$ cat src/rtl/music_tone_arbiter.sv
`default_nettype none
// +----------------------------------------------------------------------------+
// | music_tone_arbiter: arbitrates UART-streamed and sequencer notes, owns     |
// | note timing. Optional MUSIC_MIN_HOLD_EN defers UART preemption of a note.  |
// | Revision: 1.0                                                              |
// +----------------------------------------------------------------------------+
module music_tone_arbiter #(
  parameter int         TICK_DIV        = 50000,
  parameter logic [7:0] SILENCE_CODE    = 8'd22,
  parameter int         UART_TIMEOUT_MS = 1000
`ifdef MUSIC_MIN_HOLD_EN
  , parameter int       MIN_HOLD_MS     = 20
`endif
) (
  input  logic        sys_clk,
  input  logic        sys_rst,
  input  logic        uart_req,
  input  logic [7:0]  uart_tone,
  input  logic        local_req,
  input  logic [7:0]  local_tone,
  input  logic [15:0] local_dur_ms,
  output logic        local_ack,
  input  logic        pause,
  output logic [7:0]  music_tone,
  output logic [1:0]  tone_src,
  output logic        uart_idle,
  output logic        local_abort,
  output logic        timeout_flag
);

  localparam int PW = (TICK_DIV > 1) ? $clog2(TICK_DIV) : 1;

  typedef enum logic [1:0] {
    ST_IDLE  = 2'd0,
    ST_LOCAL = 2'd1,
    ST_UART  = 2'd2
  } state_t;

  state_t      state_q, state_d;
  logic [PW-1:0] presc_q, presc_d;
  logic [15:0] ms_q, ms_d;
  logic [15:0] dur_q, dur_d;
  logic [7:0]  tone_q, tone_d;
  logic [7:0]  music_tone_q, music_tone_d;
  logic [1:0]  tone_src_q, tone_src_d;
  logic        uart_idle_q, uart_idle_d;
  logic        local_ack_q, local_ack_d;
  logic        local_abort_q, local_abort_d;
  logic        timeout_flag_q, timeout_flag_d;
`ifdef MUSIC_MIN_HOLD_EN
  logic        pend_valid_q, pend_valid_d;
  logic [7:0]  pend_tone_q, pend_tone_d;
  logic [15:0] hold_ms;
  logic        hold_met;
`endif

  logic        tick, uart_go, note_end, timeout_hit, accept;
  logic [15:0] dur_eff;

  always_comb begin
    tick        = !pause && (presc_q == PW'(TICK_DIV - 1));
    uart_go     = uart_req && (uart_tone != SILENCE_CODE);
    note_end    = (state_q == ST_LOCAL) && tick && (ms_q == dur_q - 16'd1);
    timeout_hit = (state_q == ST_UART) && tick && (ms_q == 16'(UART_TIMEOUT_MS - 1));
    dur_eff     = (local_dur_ms == 16'd0) ? 16'd1 : local_dur_ms;

    state_d        = state_q;
    tone_d         = tone_q;
    dur_d          = dur_q;
    local_ack_d    = 1'b0;
    local_abort_d  = 1'b0;
    timeout_flag_d = 1'b0;
    accept         = 1'b0;
`ifdef MUSIC_MIN_HOLD_EN
    hold_ms      = (dur_q < 16'(MIN_HOLD_MS)) ? dur_q : 16'(MIN_HOLD_MS);
    hold_met     = (ms_q >= hold_ms) || (tick && (ms_q + 16'd1 >= hold_ms));
    pend_valid_d = pend_valid_q;
    pend_tone_d  = pend_tone_q;
`endif

    case (state_q)
      ST_IDLE: begin
        if (uart_go) begin
          state_d = ST_UART;
          tone_d  = uart_tone;
          accept  = 1'b1;
        end else if (local_req && !pause) begin
          state_d     = ST_LOCAL;
          tone_d      = local_tone;
          dur_d       = dur_eff;
          local_ack_d = 1'b1;
          accept      = 1'b1;
        end
      end
      ST_LOCAL: begin
`ifdef MUSIC_MIN_HOLD_EN
        // Pending byte is armed only by a non-silence code; once armed, any byte overwrites it.
        if (uart_req && (pend_valid_q || uart_go)) begin
          pend_valid_d = 1'b1;
          pend_tone_d  = uart_tone;
        end
        if (pend_valid_d && hold_met) begin
          pend_valid_d  = 1'b0;
          local_abort_d = !note_end;
          if (pend_tone_d == SILENCE_CODE) begin
            state_d = ST_IDLE;
            tone_d  = SILENCE_CODE;
          end else begin
            state_d = ST_UART;
            tone_d  = pend_tone_d;
            accept  = 1'b1;
          end
        end else
`else
        if (uart_go) begin
          state_d       = ST_UART;
          tone_d        = uart_tone;
          local_abort_d = 1'b1;
          accept        = 1'b1;
        end else
`endif
        if (note_end) begin
          if (local_req) begin
            tone_d      = local_tone;
            dur_d       = dur_eff;
            local_ack_d = 1'b1;
            accept      = 1'b1;
          end else begin
            state_d = ST_IDLE;
            tone_d  = SILENCE_CODE;
          end
        end
      end
      ST_UART: begin
        if (uart_req) begin
          if (uart_tone == SILENCE_CODE) begin
            state_d = ST_IDLE;
            tone_d  = SILENCE_CODE;
          end else begin
            tone_d = uart_tone;
            accept = 1'b1;
          end
        end else if (timeout_hit) begin
          state_d        = ST_IDLE;
          tone_d         = SILENCE_CODE;
          timeout_flag_d = 1'b1;
        end
      end
      default: begin
        state_d = ST_IDLE;
        tone_d  = SILENCE_CODE;
      end
    endcase

`ifdef MUSIC_MIN_HOLD_EN
    if (state_d != ST_LOCAL) pend_valid_d = 1'b0;
`endif

    // Timing restarts on every acceptance and sits at zero while idle.
    if (accept || (state_d == ST_IDLE)) begin
      presc_d = '0;
      ms_d    = 16'd0;
    end else if (pause) begin
      presc_d = presc_q;
      ms_d    = ms_q;
    end else if (tick) begin
      presc_d = '0;
      ms_d    = ms_q + 16'd1;
    end else begin
      presc_d = presc_q + PW'(1);
      ms_d    = ms_q;
    end

    music_tone_d = pause ? SILENCE_CODE : tone_d;
    tone_src_d   = state_d;
    uart_idle_d  = (state_d != ST_UART);
  end

  always_ff @(posedge sys_clk) begin
    if (sys_rst) begin
      state_q        <= ST_IDLE;
      presc_q        <= '0;
      ms_q           <= 16'd0;
      dur_q          <= 16'd0;
      tone_q         <= SILENCE_CODE;
      music_tone_q   <= SILENCE_CODE;
      tone_src_q     <= 2'd0;
      uart_idle_q    <= 1'b1;
      local_ack_q    <= 1'b0;
      local_abort_q  <= 1'b0;
      timeout_flag_q <= 1'b0;
`ifdef MUSIC_MIN_HOLD_EN
      pend_valid_q   <= 1'b0;
      pend_tone_q    <= 8'd0;
`endif
    end else begin
      state_q        <= state_d;
      presc_q        <= presc_d;
      ms_q           <= ms_d;
      dur_q          <= dur_d;
      tone_q         <= tone_d;
      music_tone_q   <= music_tone_d;
      tone_src_q     <= tone_src_d;
      uart_idle_q    <= uart_idle_d;
      local_ack_q    <= local_ack_d;
      local_abort_q  <= local_abort_d;
      timeout_flag_q <= timeout_flag_d;
`ifdef MUSIC_MIN_HOLD_EN
      pend_valid_q   <= pend_valid_d;
      pend_tone_q    <= pend_tone_d;
`endif
    end
  end

  assign music_tone   = music_tone_q;
  assign tone_src     = tone_src_q;
  assign uart_idle    = uart_idle_q;
  assign local_ack    = local_ack_q;
  assign local_abort  = local_abort_q;
  assign timeout_flag = timeout_flag_q;

endmodule
`default_nettype wire

$ cat config.mk
export PLATFORM = ihp-sg13g2
export DESIGN_NAME = music_tone_arbiter
export DESIGN_NICKNAME = d
export VERILOG_FILES = /design/src/rtl/music_tone_arbiter.sv
export SDC_FILE = /design/constraint.sdc
export NUM_CORES = 1
export LEC_CHECK = 0
export ABC_AREA = 1
export BUFFER_PORTS_ARGS = -buffer_cell sg13g2_buf_2
export CAP_MARGIN = 20
export CELL_PAD_IN_SITES_DETAIL_PLACEMENT = 0
export CELL_PAD_IN_SITES_GLOBAL_PLACEMENT = 1
export CORE_MARGIN = 22
export CORE_UTILIZATION = 40
export CTS_BUF_LIST = sg13g2_buf_16
export DETAILED_ROUTE_END_ITERATION = 10
export GPL_ROUTABILITY_DRIVEN = 0
export PLACE_DENSITY = 0.74
export SETUP_SLACK_MARGIN = 0.15
export SKIP_LAST_GASP = 1
export SLEW_MARGIN = 15
export SYNTH_ARGS = -nofsm -noshare
export SYNTH_HDL_FRONTEND = slang
export SYNTH_SLANG_ARGS = --single-unit
$ cat constraint.sdc
create_clock -name sys_clk -period 4.45 [get_ports sys_clk]
set_input_delay 0.89 -clock sys_clk [delete_from_list [all_inputs] [get_ports sys_clk]]
set_output_delay 0.89 -clock sys_clk [all_outputs]
set_load 0.1 [all_outputs]
==> results.toml, run 1 <==
[sta]
clock-skew-final_ns = 0.00417
slew_headroom_pct = 85.4
slew_violations = 0
timing.fmax_mhz = 338
finalSetupTns_ns = 0
fin_crit_sh_pct = 66.4
rsz0062_at_grt = "false"
drv_fanout = 1
final-hold-violation-count = 0
worst_slew_pin_slew_ns = 0.366
setup_viol = 0
whs_ns = 0.322
min_period_ns = 2.96

[floorplanning]
rows = 36
io_pins = 51
die_area_sq_mm = 0.0337
die_height_um = 184
start_util_pct = 41.1
die_x_um = 184
tap_cells = 0
core_sq_mm = 0.0189

[placement]
dp.cells = 692
io_buffer_count = 50
placed_area_sq_mm = 0.00865
hpwlAfterDp_mm = 11.8

[worst_setup_path]
critPathRequiredTime_ns = 4.54
worstPathArrival_ns = 3.04
critPathBufInv = 4
end_kind = "flop"
path_delay_family = "simple AND/OR/NAND/NOR gates"
path_common_cell = "nand2_1"
cp_max_fo = 8
reg2reg_depth = 19
slowest_stage = "nor2_1"
worst_path_largest_cell_delay_ns = 0.31
crit_type = "in -> reg"
startpoint_type = "primary input"
crit_chain = "buf_2 -> nor3_1 -> nand2_1 -> nor2_1 -> nand2_1 -> nor2_1 -> nand4_1 -> and2_1 -> nand2_1 -> nand2b_1 -> inv_1 -> nand2_1 -> nand2_2 -> buf_1 -> buf_1 -> nor2_1"
r2r_slack_ns = 1.85
r2r_end = "ms_q[10]"
r2r_start = "dur_q[1]"

[routing]
wl_metal3_mm = 6.46
drtPass1Iterations = 4
vias = 3727
wl_metal4_um = 258
wl_mm = 14.8
ant_nets = 0
routed_via_density = 5.18
wl_metal2_mm = 8.09
detail_route.wl_per_cell_um = 20.6
initialDrtViolationCount = 76
drc = 0

[synthesis]
synth_most_common_cell = "nor2_1"
syn_area_sq_mm = 0.00779
synth-main-ff-cell = "dfrbpq_1"
synth_area_leaders = "dfrbpq_1 44%, nor2_1 10%, nand2_1 9.5%"
synth_warnings = 1
synth-seq-area-share_pct = 44.0
syn_avg_cell_area_sq_um = 13.6
yosys.area.top_type = "dfrbpq_1"
synth_top_cells_by_count = "112 x nor2_1, 102 x nand2_1, 70 x dfrbpq_1"
syn_inst = 571
netlist.area_leader.share_pct = 44.0
yosys_register_bits = 70
synth_cell_type_count = 29

[clock_tree]
cts_tree = "built"
clk_pin_slew_worst_paths_ns = 0.02
cts_setup_buffers = 0
clock_latency_ns = 0.21
numCtsBuffers = 17
cts-resized-gates = 0
cts_root_buf = "buf_16"
clock_sinks = 70
h-tree-depth = 4
cts_buffer_depth = 2
ctsHoldBuffers = 0

[final_layout]
drive_above_1_share_pct = 12.0
layout-area-overhead-vs-synth_pct = 21.6
nNetsFinal = 748
layout.cells.non_filler = 719
final_area_sq_mm = 0.00948
antennaDiodeCount = 0

[pwr]
power.density_mw_per_mm2 = 191
cellLeakagePower_nw = 626
peakVddDrop_v = 0.00379
p_total_mw = 1.81

[min_path]
min_to = "dur_q[8]"
holdCritPathClass = "reg -> reg"
hold_path_depth = 2
min_from = "dur_q[8]"

[global_routing]
grt_overflow = 0
grt_max_degree = 17
grt_pass1_wl_mm = 24.1
antenna_found_initial = 0
grt_pass1_vias = 3868
grt_usage_pct = 6.22

[status]
status = "finished, violations left"
failed_checks = "max-fanout violations"

[flow_run]
drv_cap = 0
-- how the worst max path moves through the flow --
stage / slack, ns / depth (start not counted) / to / from
final: 1.49 / 16 / ms_q[10] / pause
after global routing: 1.22 / 16 / ms_q[7] / pause
after CTS: 1.44 / 16 / ms_q[7] / pause
after detailed placement: 1.22 / 16 / ms_q[10] / pause
after global placement: 1.38 / 16 / ms_q[7] / pause
after floorplan: 1.80 / 20 / presc_q[15] / pause
-- worst register-to-register path: cells and delay by family (launching register included) --
kind	cells	stage delay, ns
AND/OR/NAND/NOR	16	1.83
flip-flops	1	0.20
XOR/XNOR	1	0.10
buffers and inverters	2	0.36
-- cells by family after synthesis --
family / count (synthesis) / share of synthesized area, %
simple gates: 332 / 35.6
buf+inv: 85 / 7.96
flops: 70 / 44.0
compound gates: 47 / 5.68
xor+xnor: 36 / 6.71
other cells: 1 / 0.0931
-- area by class of cell --
type / instances / area, sq um
clock buffers: 17 / 771
clock inverters: 10 / 54.4
fillers: 1166 / 9460
inverters: 65 / 367
multi-input cells: 415 / 3740
flip-flops and latches: 70 / 3430
tie cells: 70 / 508
repair buffers: 72 / 613
-- where the power goes --
part	internal [mW]	total (mW)	switching (mW)
clock network	0.557	0.783	0.226
registers	0.869	0.877	0.00772
logic	0.0506	0.154	0.103
-- per-stage QoR --
step	setup slack, ns	utilization [%]
floorplan	1.80	-
global route	1.22	50.0
CTS	1.44	50.0
detailed placement	1.22	45.7
finish	1.49	50.0
global placement	1.38	45.7
-- metal layers --
metal,vias to the layer above,part of all wire [%],global-route usage (%)
Metal1,2092,-,-
Metal4,0,1.7,0
Metal3,47,44,9.96
Metal2,1588,55,15.5
Metal5,-,0,0
-- cell usage in the layout, fill, tap and decap left out, types with 3 or more instances in the layout --
cell      synthesis  final
a221oi_1          3      3
dfrbpq_1         70     70
nor3_2           12     12
buf_16            1     17
inv_1            64     74
nor2_1          112    112
nor3_1           27     27
nand3_1          27     27
buf_1            12     22
nor2b_1          10     10
xnor2_1          26     26
nor4_1            9      9
xor2_1           10     10
a21oi_1          33     33
tiehi             1     70
o21ai_1          11     11
buf_2             3     50
nand2_1         102    102
nand2_2           3      3
and2_1            4      4
nand2b_1         10     10
nand4_1          10     10
-- flip-flops by register name, indices dropped and copies added (netlist names) --
name          count
dur_q            16
presc_q          16
tone_src          2
music_tone        8
local_ack         1
local_abort       1
uart_idle         1
tone_q            8
timeout_flag      1
ms_q             16
No activity file was read; power rests on OpenSTA's default activity.
==> run 2, diff against run 1 <==
Settings changed: PLACE_DENSITY 0.74 to 0.77.
Clock period 4.45 ns to 2.58 ns, I/O delays scaled along.
==> results.toml, run 2 (same netlist as run 1, synthesis figures left out) <==
[status]
status = "finished, violations left"
failed_checks = "max-fanout violations"

[worst_setup_path]
crit_chain = "nor2_2 -> nand4_1 -> nor3_2 -> nand4_1 -> nor3_2 -> nand4_1 -> buf_1 -> xor2_1 -> nor2b_2 -> buf_1 -> nand3_1 -> nand2_1 -> nand2_1 -> nand2_2 -> nand2_2 -> nand2_2 -> buf_8 -> buf_1 -> nor2b_1"
crit_type = "reg -> reg"
cp_max_fo = 6
worstSetupStartpoint = "dur_q[1]"
end_kind = "flop"
r2r_start = "dur_q[1]"
worst_path_largest_cell_delay_ns = 0.23
critPathRequiredTime_ns = 2.67
reg2reg_depth = 19
startpoint_type = "flop"
slowest_stage = "nand4_1"
worstPathArrival_ns = 2.40

[global_routing]
grt_max_degree = 17
grt_overflow = 0
grt_pass1_vias = 3990
antenna_found_initial = 0
grt_usage_pct = 6.12
grt_pass1_wl_mm = 23.9

[sta]
slew_headroom_pct = 89.0
clock-skew-final_ns = 0.00334
min_period_ns = 2.31
finalSetupTns_ns = 0
timing.fmax_mhz = 433
drv_fanout = 1
rsz0062_at_grt = "true"
setup_viol = 0
fin_crit_sh_pct = 89.5
layout_setup_ws_ns = 0.271
worst_slew_pin_slew_ns = 0.275
final-hold-violation-count = 0
slew_violations = 0

[routing]
ant_nets = 0
wl_metal4_um = 322
detail_route.wl_per_cell_um = 20.4
initialDrtViolationCount = 161
drtPass1Iterations = 4
wl_mm = 15.1
routed_via_density = 5.30
drc = 0
wl_metal3_mm = 6.70
wl_metal2_mm = 8.03
vias = 3919

[floorplanning]
die_area_sq_mm = 0.0337
die_x_um = 184
tap_cells = 0
die_height_um = 184
start_util_pct = 41.1
core_sq_mm = 0.0189
rows = 36
io_pins = 51

[pwr]
power.density_mw_per_mm2 = 317
peakVddDrop_v = 0.00667
cellLeakagePower_nw = 609
p_total_mw = 3.17

[clock_tree]
cts_buffer_depth = 2
clock_sinks = 70
h-tree-depth = 4
cts_tree = "built"
numCtsBuffers = 17
ctsHoldBuffers = 0
clock_latency_ns = 0.21
cts_root_buf = "buf_16"
clk_pin_slew_worst_paths_ns = 0.02

[final_layout]
layout-area-overhead-vs-synth_pct = 28.0
layout.cells.non_filler = 740
antennaDiodeCount = 0
mostFrequentLayoutCell = "nand2_1"
num-fill-cells = 1119
final_cell_mix = "100 x nand2_1, 84 x nor2_1, 74 x inv_1, 70 x tiehi, 67 x dfrbpq_1"
largestRegisters = "dur_q (16), ms_q (16), presc_q (16)"
nNetsFinal = 769
final_area_sq_mm = 0.00998
drive_above_1_share_pct = 18.1

[placement]
dp.cells = 700
pre_cts_slack_ns = 0.161
hpwlAfterDp_mm = 11.8
io_buffer_count = 50
placed_area_sq_mm = 0.00871

[flow_run]
drv_cap = 0

[min_path]
holdCritPathClass = "reg -> reg"
min_from = "dur_q[7]"
hold_path_depth = 2
==> run 2: path summary, 6_finish.rpt <==
kind	end	slack [ns]
min	dur_q[7]	0.31
max reg2reg	presc_q[8]	0.27
max	presc_q[8]	0.27
min reg2reg	dur_q[7]	0.31
==> run 2: per-layer routing <==
| metal | global-route usage (%) | part of all wire, % | up-vias |
|---|---|---|---|
| Metal4 | 0 | 2.1 | 2 |
| Metal2 | 15.0 | 53 | 1711 |
| Metal1 | - | - | 2135 |
| Metal3 | 10.0 | 44 | 71 |
| Metal5 | 0 | 0.093 | - |
==> run 2: where the power goes <==
| group | total [mW] | internal [mW] | switching [mW] |
|---|---|---|---|
| Clock | 1.35 | 0.960 | 0.390 |
| Sequential | 1.51 | 1.50 | 0.0137 |
| Combinational | 0.301 | 0.113 | 0.188 |
==> run 2: cell type report <==
| cell class | count | area [sq um] | area share [%] |
|---|---|---|---|
| multi-input cells | 415 | 3860 | 38.6 |
| flip-flops and latches | 70 | 3430 | 34.4 |
| repair buffers | 93 | 987 | 9.89 |
| clock buffers | 17 | 771 | 7.73 |
| tie cells | 70 | 508 | 5.09 |
| inverters | 65 | 367 | 3.67 |
| clock inverters | 10 | 54.4 | 0.546 |
==> run 2: timing repair <==
| item | 4_1_cts | 5_1_grt |
|---|---|---|
| setup buffers | 0 | 13 |
| resized for setup | 0 | 64 |
| setup endpoints to repair | 0 | 63 |
| hold endpoints to repair | 0 | 0 |
==> run 2: critical path: cells and delay by family (launching register included) <==
family / cells / cell delay (ns)
xor+xnor: 1 / 0.08
buf+inv: 4 / 0.38
simple gates: 14 / 1.53
flops: 1 / 0.20
==> run 2: stage by stage <==
stage	hold WS [ns]	utilization (%)
4_1_cts	0.318	50.3
3_5_place_dp	0.310	46.0
2_1_floorplan	0.294	-
5_1_grt	0.330	52.7
3_3_place_gp	0.308	46.0
6_report	0.312	52.7
